===== src/rtl/param_fifo.sv =====
// param_fifo: parametrised single-clock FIFO with occupancy count,
// programmable almost-full / almost-empty flags and overflow / underflow pulses.
//
// Optional build macro: FIFO_FWFT_EN
//   undefined : data_out is registered and updates one edge after an accepted read
//   defined   : first-word-fall-through; data_out shows the head word while
//               ready=1 (0 when empty) and okuma_cs pops it
//
// Ports:
//   clk          in   rising-edge clock
//   rst          in   asynchronous active-low reset
//   okuma_cs     in   read request (pop)
//   yazma_cs     in   write request (push)
//   data_in      in   [WIDTH-1:0] write data
//   data_out     out  [WIDTH-1:0] read data
//   ready        out  FIFO not empty
//   full         out  count == DEPTH
//   almost_full  out  count >= AF_LEVEL
//   almost_empty out  count <= AE_LEVEL
//   count        out  [AW:0] occupancy 0..DEPTH
//   overflow     out  one-cycle pulse after a rejected write
//   underflow    out  one-cycle pulse after a rejected read
//
// Handshake: a request is sampled on every rising edge while its *_cs is high.
// A write is accepted when the FIFO is not full, or when a read is accepted
// on the same edge. A read is accepted when the FIFO is not empty. Requests
// that are not accepted have no effect other than the matching error pulse on
// the following cycle; there is no back-pressure stall, so a rejected request
// is simply lost.

module param_fifo #(
  parameter int WIDTH    = 8,
  parameter int DEPTH    = 16,
  parameter int AF_LEVEL = DEPTH - 2,
  parameter int AE_LEVEL = 2,
  localparam int AW      = $clog2(DEPTH)
) (
  input  logic             clk,
  input  logic             rst,
  input  logic             okuma_cs,
  input  logic             yazma_cs,
  input  logic [WIDTH-1:0] data_in,
  output logic [WIDTH-1:0] data_out,
  output logic             ready,
  output logic             full,
  output logic             almost_full,
  output logic             almost_empty,
  output logic [AW:0]      count,
  output logic             overflow,
  output logic             underflow
);

  localparam int CW = AW + 1;
  localparam logic [AW:0] FULL_CNT = CW'(DEPTH);
  localparam logic [AW:0] AF_CNT   = CW'(AF_LEVEL);
  localparam logic [AW:0] AE_CNT   = CW'(AE_LEVEL);

  logic [WIDTH-1:0] mem [DEPTH];
  logic [AW-1:0]    wr_ptr;
  logic [AW-1:0]    rd_ptr;
  logic             rd_acc;
  logic             wr_acc;

  // Flags are decoded from the registered count only.
  assign ready        = (count != '0);
  assign full         = (count == FULL_CNT);
  assign almost_full  = (count >= AF_CNT);
  assign almost_empty = (count <= AE_CNT);

  // A read frees a slot on the same edge, so a full FIFO can still take a
  // write when it is paired with a read.
  assign rd_acc = okuma_cs && ready;
  assign wr_acc = yazma_cs && (!full || rd_acc);

  // Storage is deliberately left out of reset.
  always_ff @(posedge clk) begin
    if (wr_acc) begin
      mem[wr_ptr] <= data_in;
    end
  end

  always_ff @(posedge clk or negedge rst) begin
    if (!rst) begin
      wr_ptr    <= '0;
      rd_ptr    <= '0;
      count     <= '0;
      overflow  <= 1'b0;
      underflow <= 1'b0;
    end else begin
      if (wr_acc) begin
        wr_ptr <= wr_ptr + 1'b1;
      end
      if (rd_acc) begin
        rd_ptr <= rd_ptr + 1'b1;
      end
      if (wr_acc && !rd_acc) begin
        count <= count + 1'b1;
      end else if (rd_acc && !wr_acc) begin
        count <= count - 1'b1;
      end
      overflow  <= yazma_cs && !wr_acc;
      underflow <= okuma_cs && !rd_acc;
    end
  end

`ifdef FIFO_FWFT_EN
  // Head word is visible as soon as count says it exists.
  assign data_out = ready ? mem[rd_ptr] : '0;
`else
  always_ff @(posedge clk or negedge rst) begin
    if (!rst) begin
      data_out <= '0;
    end else if (rd_acc) begin
      data_out <= mem[rd_ptr];
    end
  end
`endif

endmodule


===== config.mk =====
export PLATFORM = asap7
export DESIGN_NAME = param_fifo
export DESIGN_NICKNAME = d
export VERILOG_FILES = /design/src/rtl/param_fifo.sv
export SDC_FILE = /design/constraint.sdc
export NUM_CORES = 1
export LEC_CHECK = 0
export BUFFER_PORTS_ARGS = -buffer_cell BUFx2_ASAP7_75t_R
export CAP_MARGIN = 0
export CORE_MARGIN = 1.2
export CORE_UTILIZATION = 60
export CORNER = TC
export CTS_CLUSTER_DIAMETER = 25
export CTS_CLUSTER_SIZE = 10
export DETAILED_ROUTE_END_ITERATION = 8
export PLACE_DENSITY = 0.86
export SYNTH_ARGS = -nofsm -noshare
export SYNTH_HDL_FRONTEND = slang
export SYNTH_SLANG_ARGS = --single-unit

===== constraint.sdc =====
# times in ps, capacitances in fF
create_clock -name clk -period 950 [get_ports clk]
set_clock_uncertainty 20 [all_clocks]
set_input_delay 47.5 -clock clk [delete_from_list [all_inputs] [get_ports clk]]
set_output_delay 47.5 -clock clk [all_outputs]
set_load 3 [all_outputs]

===== asap7_excerpts/config.mk =====
# Excerpt of asap7/config.mk
# The design's config.mk overrides what is set with ?=.
export DONT_USE_CELLS          = *x1p*_ASAP7* *xp*_ASAP7*
export DONT_USE_CELLS          += SDF* ICG*
export MIN_ROUTING_LAYER       ?= M2
export MIN_CLK_ROUTING_LAYER   ?= M4
export MAX_ROUTING_LAYER       ?= M7

===== asap7_excerpts/tech.lef =====
# Excerpt of asap7/lef/asap7_tech_1x_201209.lef
LAYER M2
  TYPE ROUTING ;
  DIRECTION HORIZONTAL ;
  WIDTH 0.018 ;
  PITCH 0.045 0.036 ;
END M2
LAYER M3
  TYPE ROUTING ;
  DIRECTION VERTICAL ;
  PITCH 0.036 ;
  WIDTH 0.018 ;
END M3
LAYER M4
  TYPE ROUTING ;
  DIRECTION HORIZONTAL ;
  PITCH 0.048 ;
  WIDTH 0.024 ;
END M4
LAYER M5
  TYPE ROUTING ;
  DIRECTION VERTICAL ;
  PITCH 0.048 ;
  WIDTH 0.024 ;
END M5
LAYER M6
  TYPE ROUTING ;
  DIRECTION HORIZONTAL ;
  PITCH 0.064 ;
  WIDTH 0.032 ;
END M6
LAYER M7
  TYPE ROUTING ;
  DIRECTION VERTICAL ;
  PITCH 0.064 ;
  WIDTH 0.032 ;
  TYPE ROUTING ;
  DIRECTION VERTICAL ;
END M7
# Excerpt of asap7/lef/asap7sc7p5t_28_R_1x_220121a.lef
SITE asap7sc7p5t
  CLASS CORE ;
  SIZE 0.054 BY 0.270 ;
END asap7sc7p5t

===== asap7_excerpts/setRC.tcl =====
# Excerpt of asap7/setRC.tcl
# Resistance in kohm and capacitance in fF, per um of wire. Final timing uses extracted values instead.
set_layer_rc -layer M2 -resistance 4.62311E-02 -capacitance 1.84542E-01
set_layer_rc -layer M3 -resistance 3.63251E-02 -capacitance 1.53955E-01
set_layer_rc -layer M4 -resistance 2.03083E-02 -capacitance 1.89434E-01
set_layer_rc -layer M5 -resistance 1.93005E-02 -capacitance 1.71593E-01
set_layer_rc -layer M6 -resistance 1.18619E-02 -capacitance 1.76146E-01
set_layer_rc -layer M7 -resistance 1.25311E-02 -capacitance 1.47030E-01
set_wire_rc -signal -resistance 3.23151E-02 -capacitance 1.73323E-01
set_wire_rc -clock -resistance 5.13971E-02 -capacitance 1.44549E-01

===== asap7_excerpts/cells.lib =====
/* Excerpt of the cell library that the flow read, with its values unchanged. It holds, for a
   selection of cell families, the type with the most total area after synthesis of run 1. Some
   cells of the worst setup path after synthesis of run 1 are included. Delay tables are given for
   some arcs of that path, cut to the rows and columns near its slews and loads. Where several
   tables fit an arc's edges, the slowest sets its delay; tables that set no delay on this path are
   left out. Units and nominal conditions, the same in each file, are given once. Other cells,
   attributes and tables are omitted. */
/* asap7/lib/NLDM/asap7sc7p5t_AO_RVT_TT_nldm_211120.lib.gz */
library (asap7sc7p5t_AO_RVT_TT_nldm_211120) {
  delay_model : table_lookup;
  capacitive_load_unit (1,ff);
  leakage_power_unit : "1pW";
  time_unit : "1ps";
  voltage_unit : "1V";
  nom_temperature : 25;
  nom_voltage : 0.7;
  operating_conditions (PVT_0P7V_25C) {
    process : 1;
    temperature : 25;
    voltage : 0.7;
  }
  lu_table_template (delay_template_7x7_x1) {
    variable_1 : input_net_transition;
    variable_2 : total_output_net_capacitance;
  }
  cell (AO21x1_ASAP7_75t_R) {
    area : 0.08748;
    leakage_power () {
      value : 121.333;
    }
    pin (Y) {
      direction : output;
      function : "(A1 * A2) + (B)";
      timing () {
        related_pin : "B";
        timing_sense : positive_unate;
        timing_type : combinational;
        when : "(!A1 * A2)";
        cell_fall (delay_template_7x7_x1) {
          index_1 ("5, 10, 20");
          index_2 ("0.72, 1.44, 2.88");
          values ( \
            "20.81, 23.8612, 29.1279", \
            "22.0584, 25.1099, 30.3734", \
            "24.6174, 27.6486, 32.9208" \
          );
        }
      }
    }
    pin (A1) {
      direction : input;
      capacitance : 0.556025;
    }
    pin (A2) {
      direction : input;
      capacitance : 0.57002;
    }
    pin (B) {
      direction : input;
      capacitance : 0.570737;
    }
  }
}
/* asap7/lib/NLDM/asap7sc7p5t_INVBUF_RVT_TT_nldm_220122.lib.gz */
library (asap7sc7p5t_INVBUF_RVT_TT_nldm_211120) {
  lu_table_template (delay_template_7x7_x1) {
    variable_1 : input_net_transition;
    variable_2 : total_output_net_capacitance;
  }
  cell (INVx1_ASAP7_75t_R) {
    area : 0.04374;
    pin (Y) {
      direction : output;
      function : "!A";
      timing () {
        related_pin : "A";
        timing_sense : negative_unate;
        timing_type : combinational;
        cell_fall (delay_template_7x7_x1) {
          index_1 ("40, 80");
          index_2 ("0.72, 1.44, 2.88");
          values ( \
            "13.269, 17.8226, 24.5832", \
            "17.3575, 23.7179, 33.1966" \
          );
        }
      }
    }
    pin (A) {
      direction : input;
      capacitance : 0.619928;
    }
  }
}
/* asap7/lib/NLDM/asap7sc7p5t_SEQ_RVT_TT_nldm_220123.lib */
library (asap7sc7p5t_SEQ_RVT_TT_nldm_220123) {
  lu_table_template (delay_template_7x7) {
    variable_1 : input_net_transition;
    variable_2 : total_output_net_capacitance;
  }
  cell (DFFASRHQNx1_ASAP7_75t_R) {
    area : 0.37908;
    pin (QN) {
      direction : output;
      function : "IQN";
      timing () {
        related_pin : "CLK";
        timing_sense : non_unate;
        timing_type : rising_edge;
        cell_rise (delay_template_7x7) {
          index_1 ("5, 10, 20");
          index_2 ("2.88, 5.76");
          values ( \
            "65.0016, 79.1087", \
            "66.7304, 80.8384", \
            "70.0939, 84.197" \
          );
        }
      }
    }
    pin (CLK) {
      direction : input;
      capacitance : 0.462899;
    }
    pin (D) {
      direction : input;
      capacitance : 0.561679;
    }
    pin (RESETN) {
      direction : input;
      capacitance : 0.73979;
    }
    pin (SETN) {
      direction : input;
      capacitance : 1.07945;
    }
    ff (IQN,IQNN) {
      clear : "!SETN";
      clocked_on : "CLK";
      next_state : "!D";
      preset : "!RESETN";
    }
  }
  cell (DFFHQNx1_ASAP7_75t_R) {
    area : 0.2916;
    leakage_power () {
      value : 229.737;
    }
    pin (QN) {
      direction : output;
      function : "IQN";
    }
    pin (CLK) {
      direction : input;
      capacitance : 0.474736;
    }
    pin (D) {
      direction : input;
      capacitance : 0.558822;
    }
    ff (IQN,IQNN) {
      clocked_on : "CLK";
      next_state : "!D";
    }
  }
}
/* asap7/lib/NLDM/asap7sc7p5t_SIMPLE_RVT_TT_nldm_211120.lib.gz */
library (asap7sc7p5t_SIMPLE_RVT_TT_nldm_211120) {
  lu_table_template (delay_template_7x7_x1) {
    variable_1 : input_net_transition;
    variable_2 : total_output_net_capacitance;
  }
  cell (AND4x2_ASAP7_75t_R) {
    area : 0.11664;
    pin (Y) {
      direction : output;
      function : "(A * B * C * D)";
      timing () {
        related_pin : "C";
        timing_sense : positive_unate;
        timing_type : combinational;
        cell_rise (delay_template_7x7_x1) {
          index_1 ("40, 80");
          index_2 ("1.44, 2.88");
          values ( \
            "41.8059, 46.535", \
            "47.6268, 52.4955" \
          );
        }
      }
    }
    pin (A) {
      direction : input;
      capacitance : 0.594102;
    }
    pin (B) {
      direction : input;
      capacitance : 0.551155;
    }
    pin (C) {
      direction : input;
      capacitance : 0.548683;
    }
    pin (D) {
      direction : input;
      capacitance : 0.565816;
    }
  }
  cell (NAND2x1_ASAP7_75t_R) {
    area : 0.08748;
    leakage_power () {
      value : 91.2355;
    }
    pin (Y) {
      direction : output;
      function : "(!A) + (!B)";
    }
    pin (A) {
      direction : input;
      capacitance : 0.990183;
    }
    pin (B) {
      direction : input;
      capacitance : 0.990331;
    }
  }
  cell (NOR2x1_ASAP7_75t_R) {
    area : 0.08748;
    leakage_power () {
      value : 82.0628;
    }
    pin (Y) {
      direction : output;
      function : "(!A * !B)";
    }
    pin (A) {
      direction : input;
      capacitance : 1.00136;
    }
    pin (B) {
      direction : input;
      capacitance : 1.01718;
    }
  }
  cell (XNOR2x2_ASAP7_75t_R) {
    area : 0.16038;
    pin (Y) {
      direction : output;
      function : "(A * B) + (!A * !B)";
      timing () {
        related_pin : "B";
        timing_sense : negative_unate;
        timing_type : combinational;
        when : "!A";
        cell_rise (delay_template_7x7_x1) {
          index_1 ("5, 10, 20, 40");
          index_2 ("1.44, 2.88, 5.76");
          values ( \
            "28.2009, 31.5034, 37.5101", \
            "29.7374, 33.0178, 39.0257", \
            "32.7222, 36.0274, 42.0367", \
            "37.669, 40.9712, 46.978" \
          );
        }
      }
    }
    pin (A) {
      direction : input;
      capacitance : 0.972655;
    }
    pin (B) {
      direction : input;
      capacitance : 0.940348;
    }
  }
}

Yosys cells after proc, flatten, opt, wreduce, memory -nomap -nowiden. Memories as Yosys holds them, arrays and structs flattened. A register that Yosys moved wholly into a read port is not among the register bits. Index checks and enable logic that the tools add are counted.

Add/sub/neg operators: 4. $lt $le $gt $ge: 2. Eq/ne operators: 1. Multiplexer cells: 4. Reduce and logical (&&, ||, !) cells: 13.

Operators by type and width (number): 2-to-1 mux 5 bit (2); adder 4 x 1 -> 4 bit, second input constant (2); logical AND 1 bit (6); adder 5 x 1 -> 5 bit, second input constant (1); equality test 5 bit, second input constant (1); >= comparator 5 x 4 -> 1 bit, second input constant (1); less-or-equal comparator 5 x 2 -> 1 bit, second input constant (1); nonzero test 5 bit (1); subtractor 5 x 1 -> 5 bit, second input constant (1); logical NOT 1 bit (4); 2-to-1 mux 1 bit (2); nonzero test 2 bit (1); logical OR 1 bit (1).

Flip-flop bits (word level): 15. Bits in writable memories: 128. Output and inout port bits: 19. Memories: 1.

Memory list: mem (words 16, width 8, rd ports 1, clocked after Yosys merged registers in 1, write ports 1, line 58) `logic [WIDTH-1:0] mem [DEPTH];`.

Longest topological paths before layout. Gate-level depths: netlist of run 1.

Depth in word-level cells: 8. Gate-level depth with buffers: 11. Gate-level depth less buffers: 9.

Worst setup path before layout of run 1. Ideal clock, no wire load.

Path type: register to register. Start: reg count[2]. End: reg count[3]. Arrival: 348.2 ps. Path slack: 562.9 ps. Cell stages (with the launch flop): 11. Buffers on the path: 1. Period minus slack after synthesis: 387.1 ps. Path through: DFFASRHQNx1 -> AND4x2 -> BUFx6f -> AND2x2 -> NOR2x1 -> MAJx2 -> FAx1 -> INVx1 -> AND3x1 -> AO21x1 -> XNOR2x2.

Longest elaborated chain between the ends: 7. Elaborated cells between the ends (all ways): 15.

RTL lines: from (decl) (line 48) `output logic [AW:0] count,`; from (signal assigned) (line 97) `count <= count + 1'b1;`; from (signal assigned) (line 99) `count <= count - 1'b1;`; equality test 5 bit (*) (line 66) `assign full = (count == FULL_CNT);`; named net full (line 45) `output logic full,`; logical NOT 1 bit (*) (line 73) `assign wr_acc = yazma_cs && (!full || rd_acc);`; logical OR 1 bit (*) (line 73); logical AND 1 bit (*) (line 73); logical NOT 1 bit (line 98) `end else if (rd_acc && !wr_acc) begin`; logical AND 1 bit (line 98); nonzero test 2 bit (no source line).

Mark *: on every way through the listed nets, which the timed path passes. The rest lies on a longest branch. The select of a mux whose other input is x is not followed. A chain may end at the register's enable or synchronous reset.

Cells and area after synthesis of run 1, for the excerpt's cell types.
Cells by type: DFFHQNx1 (number 128, area 37.325 um2); AO21x1 (number 107, area 9.360 um2); NOR2x1 (number 101, area 8.835 um2); DFFASRHQNx1 (number 23, area 8.719 um2); NAND2x1 (number 96, area 8.398 um2); INVx1 (number 82, area 3.587 um2); XNOR2x2 (number 10, area 1.604 um2); AND4x2 (number 1, area 0.117 um2); types not in the excerpt (23) (number 259, area 25.952 um2); all cells (number 807, area 103.897 um2).

Worst setup path after synthesis of run 1, arc by arc. Ideal clock, no wire load.

Path type: register to register. Launch clock arrival: 0.0 ps.

Arc by arc: DFFASRHQNx1 (pins CLK to QN, transitions rise to rise, slew at the input 0.0 ps, fanout 7, load 5.52 fF, arc delay 76.2 ps); AND4x2 (pins C to Y, transitions rise to rise, slew at the input 61.2 ps, fanout 2, load 2.19 fF, arc delay 47.4 ps); BUFx6f (pins A to Y, transitions rise to rise, slew at the input 20.9 ps, fanout 10, load 6.50 fF, arc delay 22.9 ps); AND2x2 (pins B to Y, transitions rise to rise, slew at the input 14.0 ps, fanout 2, load 3.96 fF, arc delay 28.2 ps); NOR2x1 (pins A to Y, transitions rise to fall, slew at the input 22.9 ps, fanout 6, load 5.55 fF, arc delay 31.0 ps); MAJx2 (pins C to Y, transitions fall to fall, slew at the input 43.6 ps, fanout 1, load 1.49 fF, arc delay 37.7 ps); FAx1 (pins CI to CON, transitions fall to rise, slew at the input 12.5 ps, fanout 2, load 1.18 fF, arc delay 24.5 ps); INVx1 (pins A to Y, transitions rise to fall, slew at the input 47.4 ps, fanout 1, load 0.54 fF, arc delay 12.8 ps); AND3x1 (pins B to Y, transitions fall to fall, slew at the input 14.2 ps, fanout 1, load 0.57 fF, arc delay 17.2 ps); AO21x1 (pins B to Y, transitions fall to fall, slew at the input 8.1 ps, fanout 1, load 0.84 fF, arc delay 22.1 ps); XNOR2x2 (pins B to Y, transitions fall to rise, slew at the input 11.5 ps, fanout 1, load 0.56 fF, arc delay 28.2 ps).

Arrival: 348.2 ps. Required time: 911.1 ps. Path slack: 562.9 ps.

==> results.json, run 1 <==
{
  "slew_headroom_pct": 29.5,
  "grtUsagem4_pct": 3.24,
  "final_nets": 846,
  "insertion_delay_ps": 85,
  "finalCoreUtilization_pct": 66.2,
  "cts_tree": "built",
  "place.gp.congestion": 0.596,
  "period_share_pct": 47.6,
  "grt_usage_pct": 10.3,
  "critical_path.top_delay_family": "buffers and inverters",
  "wl_per_cell_um": 2.20,
  "initial_core_util_pct": 61.3,
  "cp_cell_sequence": "BUFx3, INVx2, OA211x2, OR3x1, AND4x1, AO221x1",
  "first_pass_iters": 6,
  "crit_slowest_cell": "INVx2",
  "syn_inst": 807,
  "worst_hold_slack_ps": 6.40,
  "p_switching_w": 0.000374,
  "area_growth_pct": 7.89,
  "vias": 7091,
  "crit_type": "flip-flop to flip-flop",
  "fill_cells": 827,
  "r2r_setup_slack_ps": 498,
  "power_frac_seq_pct": 40.6,
  "clockPowerShare_pct": 17.5,
  "rows": 48,
  "critPathLaunchType": "flip-flop",
  "grt_pass1_vias": 6196,
  "stdcell_count": 941,
  "tightest_slew_ps": 226,
  "grt_pass1_wl_um": 3190,
  "core_um2": 169,
  "clkSinkCount": 151,
  "use_m2_pct": 25.2,
  "n_antenna_cell": 0,
  "arrival_ps": 508,
  "multi_input_area_um2": 49.1,
  "drt-initial-drc-count": 211,
  "seqCellArea_um2": 46.0,
  "antenna_left": 0,
  "status": "finished, final reports clean",
  "finalHoldViolCount": 0,
  "post-route-min-period_ps": 452,
  "m3_usage_pct": 20.1,
  "cp-end-kind": "flip-flop",
  "worstHoldPathType": "input pin to flip-flop",
  "post-cts-setup-buffers": 0,
  "die-area_um2": 242,
  "p_int_w": 0.000727,
  "ir_drop_mv": 2.74,
  "numCtsBuffers": 17,
  "max_freq_mhz": 2210,
  "leakage_nw": 84.1,
  "grt_max_degree": 70,
  "cts_root_buffer": "BUFx4",
  "switching_share_pct": 33.9,
  "finalMaxSlewViolations": 0,
  "die_x_um": 15.6,
  "avgSynthCellArea_um2": 0.129,
  "cp_num_buf_inv": 2,
  "ys_seq_area_share_pct": 44.3,
  "synth_seq_cells": 151,
  "dpl.hpwl_um": 1390,
  "slowest_delay_ps": 112,
  "io_pins": 31,
  "clkTransAtPathRegs_ps": 15,
  "pwr-share-comb_pct": 41.9,
  "rsz0062_at_grt": "no",
  "drc": 0,
  "grt_overflow": 0,
  "fin_setup_tns_ps": 0,
  "cp.required_ps": 1006,
  "syn_area_um2": 104,
  "crit_fanout": 57,
  "setup_viol": 0,
  "dp.cells": 893,
  "top_usage_layer": "M2",
  "die_h_um": 15.6,
  "via_per_inst": 7.54,
  "drive_above_1_share_pct": 24.3,
  "synth_cell_types": 31,
  "cts.htree.levels": 4,
  "yosysWarningCount": 1,
  "clock_path_buffers": 2,
  "maxCapViolCount": 0,
  "wl_um": 2070,
  "p_per_area_nw_per_um2": 9820,
  "io_buffers": 30
}
==> layout by cell type (no fill, tap or decap), drive strengths merged <==
| cell type | netlist | layout |
|---|---|---|
| XNOR2 | 10 | 10 |
| AND4 | 19 | 19 |
| TIEHI | 1 | 23 |
| NOR2 | 101 | 101 |
| OR4 | 2 | 2 |
| OR3 | 30 | 30 |
| FA | 1 | 1 |
| OA211 | 48 | 48 |
| AND3 | 10 | 10 |
| OA21 | 39 | 39 |
| AND2 | 12 | 12 |
| BUF | 64 | 74 |
| DFFHQN | 128 | 128 |
| AOI211 | 2 | 2 |
| AND5 | 1 | 1 |
| AOI21 | 1 | 1 |
| NAND2 | 97 | 97 |
| MAJ | 1 | 1 |
| OAI21 | 2 | 2 |
| AO221 | 8 | 8 |
| CKINVDC | 0 | 1 |
| INV | 82 | 87 |
| AO21 | 117 | 117 |
| AO32 | 6 | 6 |
| AO33 | 2 | 2 |
| DFFASRHQN | 23 | 23 |
==> stage by stage <==
| stage | area (um2) | setup WS (ps) | total power [W] |
|---|---|---|---|
| final | 112 | 498 | 0.00110 |
| after detailed placement | 105 | 512 | 0.000905 |
| after global routing | 112 | 489 | 0.00113 |
| after floorplan | 105 | 563 | 0.000857 |
| after global placement | 105 | 520 | 0.000897 |
| after CTS | 112 | 504 | 0.00110 |
==> cells by family (layout without fill, tap and decap cells) <==
group                    Yosys count  after routing  synth area share (%)
AO/OA/AOI/OAI                    225            225                  22.0
other                              1             23                0.0421
AND/OR/NAND/NOR                  272            272                  23.4
buffers and inverters            146            162                  8.41
XOR/XNOR                          10             10                  1.54
flip-flops                       151            151                  44.3
adder cells (fa/ha/maj)            2              2                 0.323
==> power groups by stage <==
stage	registers, W	clock network (W)	logic, W
after floorplan	0.000435	0	0.000422
after global placement	0.000451	0	0.000446
after detailed placement	0.000452	0	0.000453
after CTS	0.000447	0.000193	0.000457
after global routing	0.000452	0.000199	0.000479
final	0.000447	0.000193	0.000461
==> registers in the layout (all words and copies together) (netlist names) <==
signal,cells
data_out,8
count,5
underflow,1
rd_ptr,4
overflow,1
mem,128
wr_ptr,4
==> path summary, 6_finish.rpt <==
kind,start,to,depth (start not counted)
worst max-delay path,rd_ptr[0]$_DFFE_PN0P_,data_out[7]$_DFFE_PN0P_,6
worst min-delay path,okuma_cs,overflow$_DFF_PN0_,4
worst max register to register,rd_ptr[0]$_DFFE_PN0P_,data_out[7]$_DFFE_PN0P_,6
worst min register to register,mem[6][2]$_DFFE_PP_,mem[6][2]$_DFFE_PP_,2
max in group asynchronous,rst,data_out[1]$_DFFE_PN0P_,5
min in group asynchronous,rst,wr_ptr[3]$_DFFE_PN0P_,5
==> worst register-to-register path: stages (launching register included) <==
cell and delay (ps):
DFFASRHQNx1 54, BUFx3 65, INVx2 128, OA211x2 95, OR3x1 30, AND4x1 19
AO221x1 31
==> cell type report <==
cell class	instances	area share, %
Multi-Input combinational cell	509	43.8
Clock buffer	25	4.64
Clock inverter	6	0.676
Inverter	82	3.21
Timing Repair Buffer	49	3.21
Tap cell	96	2.50
Sequential cell	151	41.1
Tie cell	23	0.898
==> metal layers <==
| metal | wire [um] | share of wire, % | vias to the layer above |
|---|---|---|---|
| M1 | - | - | 2706 |
| M2 | 760 | 37 | 3813 |
| M3 | 997 | 48 | 533 |
| M4 | 287 | 14 | 39 |
| M5 | 26 | 1.3 | 0 |
| M6 | 0 | 0 | 0 |
| M7 | 0 | 0 | - |
==> Yosys cell counts (all sizes together) <==
| master | instances | area, um2 |
|---|---|---|
| AO21 | 117 | 10.4 |
| XNOR2 | 10 | 1.60 |
| AND3 | 10 | 0.875 |
| AND5 | 1 | 0.117 |
| AOI21 | 1 | 0.117 |
| OA211 | 48 | 5.60 |
| OR4 | 2 | 0.204 |
| OAI21 | 2 | 0.233 |
| OR3 | 30 | 2.62 |
| DFFHQN | 128 | 37.3 |
| DFFASRHQN | 23 | 8.72 |
| AO221 | 8 | 1.17 |
| AOI211 | 2 | 0.350 |
| AND2 | 12 | 1.17 |
| TIEHI | 1 | 0.0437 |
| BUF | 64 | 5.15 |
| AO32 | 6 | 0.700 |
| NAND2 | 97 | 8.54 |
| FA | 1 | 0.204 |
| OA21 | 39 | 3.98 |
| INV | 82 | 3.59 |
| AO33 | 2 | 0.292 |
| AND4 | 19 | 1.95 |
| NOR2 | 101 | 8.84 |
| MAJ | 1 | 0.131 |
==> what timing repair did <==
action / in CTS / in global routing
endpoints found under the hold margin: 144 / 0
hold buffers: 17 / 0
gates resized for setup: 0 / 0
No activity file was read; power rests on OpenSTA's default activity.
==> run 2: changes to the inputs <==
--- a/config.mk
+++ b/config.mk
@@ -8,12 +8,12 @@
 export BUFFER_PORTS_ARGS = -buffer_cell BUFx2_ASAP7_75t_R
 export CAP_MARGIN = 0
 export CORE_MARGIN = 1.2
-export CORE_UTILIZATION = 60
+export CORE_UTILIZATION = 56
 export CORNER = TC
 export CTS_CLUSTER_DIAMETER = 25
 export CTS_CLUSTER_SIZE = 10
 export DETAILED_ROUTE_END_ITERATION = 8
-export PLACE_DENSITY = 0.86
+export PLACE_DENSITY = 0.84
 export SYNTH_ARGS = -nofsm -noshare
 export SYNTH_HDL_FRONTEND = slang
 export SYNTH_SLANG_ARGS = --single-unit
==> constraint.sdc (replaced) <==
# times in ps, capacitances in fF
create_clock -name clk -period 380 [get_ports clk]
set_clock_uncertainty 20 [all_clocks]
set_input_delay 19 -clock clk [delete_from_list [all_inputs] [get_ports clk]]
set_output_delay 19 -clock clk [all_outputs]
set_load 3 [all_outputs]
==> run 2 against run 1 <==
Effect of this change:
- critical endpoint is now mem[8][5]$_DFFE_PP_
- clock power increased by 140%
- largest cell class unchanged
- final area increased by 3.8%
- sequential share of layout area decreased by 1.5 points
- utilization decreased by 1.3 points
- global-route usage decreased by 0.89 points
- wire length decreased by 4.1%
- worst setup slack got worse by 470 ps
- total power increased to 2.5 times the previous value
- highest routed layer unchanged
- die area increased by 6.0%
- via count decreased by 0.30%
- sequential cell count unchanged
==> results.json, run 2 (synthesis gave the netlist of run 1 again) <==
{
  "post-route-min-period_ps": 350,
  "top_regs": "mem (128), data_out (8), count (5)",
  "cts_root_buffer": "BUFx4",
  "numCtsBuffers": 17,
  "place.gp.congestion": 0.554,
  "clkSinkCount": 151,
  "fin_setup_tns_ps": 0,
  "final_common_cell": "DFFHQNx1",
  "final_cell_mix": "128 x DFFHQNx1, 107 x AO21x1, 100 x NOR2x1",
  "cp-startpoint": "count[4]$_DFFE_PN0P_",
  "slew_headroom_pct": 54.2,
  "area_growth_pct": 12.0,
  "vias": 7070,
  "final_nets": 900,
  "design_area_um2": 116,
  "grt_usage_pct": 9.43,
  "cp.required_ps": 440,
  "grt_max_degree": 61,
  "placed_area_um2": 108,
  "worstHoldPathType": "input pin to asynchronous set/reset pin",
  "critPathLaunchType": "flip-flop",
  "core_um2": 179,
  "finalCoreUtilization_pct": 64.9,
  "antenna_left": 0,
  "crit_type": "flip-flop to flip-flop",
  "status": "finished, final reports clean",
  "first_pass_iters": 4,
  "tightest_slew_ps": 147,
  "max_freq_mhz": 2860,
  "die_h_um": 16.0,
  "dp.cells": 922,
  "insertion_delay_ps": 86,
  "clock_path_buffers": 2,
  "rows": 49,
  "period_share_pct": 92.2,
  "crit_fanout": 16,
  "die_x_um": 16.0,
  "largest_reg_flops": 128,
  "via_per_inst": 7.08,
  "finalHoldViolCount": 0,
  "finalMaxSlewViolations": 0,
  "stdcell_count": 998,
  "arrival_ps": 410,
  "grt_overflow": 0,
  "rsz0062_at_grt": "no",
  "initial_core_util_pct": 57.9,
  "setup_viol": 0,
  "grt_pass1_wl_um": 3150,
  "power_w": 0.00277,
  "fill_cells": 913,
  "p_per_area_nw_per_um2": 23800,
  "ir_drop_mv": 6.06,
  "wl_um": 1990,
  "cts_tree": "built",
  "drive_above_1_share_pct": 29.0,
  "grt_pass1_vias": 6310,
  "cts.htree.levels": 4,
  "wl_per_cell_um": 1.99,
  "n_antenna_cell": 0,
  "dpl.hpwl_um": 1280,
  "leakage_nw": 90.2,
  "clkTransAtPathRegs_ps": 15,
  "drc": 0,
  "largest-register": "mem",
  "io_pins": 31,
  "cp-end-kind": "flip-flop",
  "io_buffers": 30,
  "rr_worst_depth": 8,
  "drt-initial-drc-count": 186,
  "cts_resized": 0,
  "die-area_um2": 257,
  "regToRegStartpoint": "count[4]$_DFFE_PN0P_",
  "maxCapViolCount": 0
}
-- run 2: worst paths after layout --
| path | slack [ps] | end |
|---|---|---|
| min in group clk | 7 | underflow$_DFF_PN0_ |
| max in group asynchronous | 299 | data_out[6]$_DFFE_PN0P_ |
| min | 3 | count[4]$_DFFE_PN0P_ |
| min reg2reg | 46 | mem[7][6]$_DFFE_PP_ |
| max reg2reg | 30 | mem[8][5]$_DFFE_PP_ |
| max | 30 | mem[8][5]$_DFFE_PP_ |
-- run 2: worst max-delay path, stage by stage, from the launching register on --
cell and delay (ps):
DFFASRHQNx1 84, NOR2x1 29, BUFx3 28, NAND2x1 36
AND4x1 40, BUFx3 34, NOR2x1 19, AO21x1 24
BUFx2 19
-- run 2: per-layer routing --
layer  wire, um  global-route usage, %  vias to the layer above
M1            -                      -                     2815
M2          797                   23.8                     3808
M3          925                   17.7                      408
M4          231                   2.52                       39
M5           31                   1.96                        0
M6            0                      0                        0
M7            0                      0                        -
-- run 2: power by group --
| part | total (W) | switching [W] | internal [W] |
|---|---|---|---|
| Combinational | 0.00122 | 0.000564 | 0.000652 |
| Clock | 0.000463 | 0.000178 | 0.000285 |
| Sequential | 0.00109 | 0.000178 | 0.000913 |
| Total | 0.00277 | 0.000920 | 0.00185 |
-- run 2: repair_timing --
action,4_1_cts,5_1_grt
hold endpoints to repair,158,5
hold buffers,42,2
endpoints found under the setup margin,0,0
setup buffers,0,0
-- run 2: stage by stage --
stage	setup WS [ps]	hold slack [ps]
after floorplan	2.96	-22.2
after global placement	47.9	18.4
after detailed placement	44.0	19.2
after CTS	40.5	0.803
after global routing	25.2	4.63
final	29.7	2.94
-- run 2: layout make-up --
cell class                      instances  area [um2]  share of cell area [%]
Timing Repair Buffer                  103        8.16                    7.02
Clock inverter                          4       0.321                   0.276
Tie cell                               23        1.01                   0.864
Tap cell                               98        2.86                    2.46
Inverter                               82        3.60                    3.09
Sequential cell                       151        46.0                    39.6
Multi-Input combinational cell        509        49.1                    42.2
Clock buffer                           28        5.25                    4.51
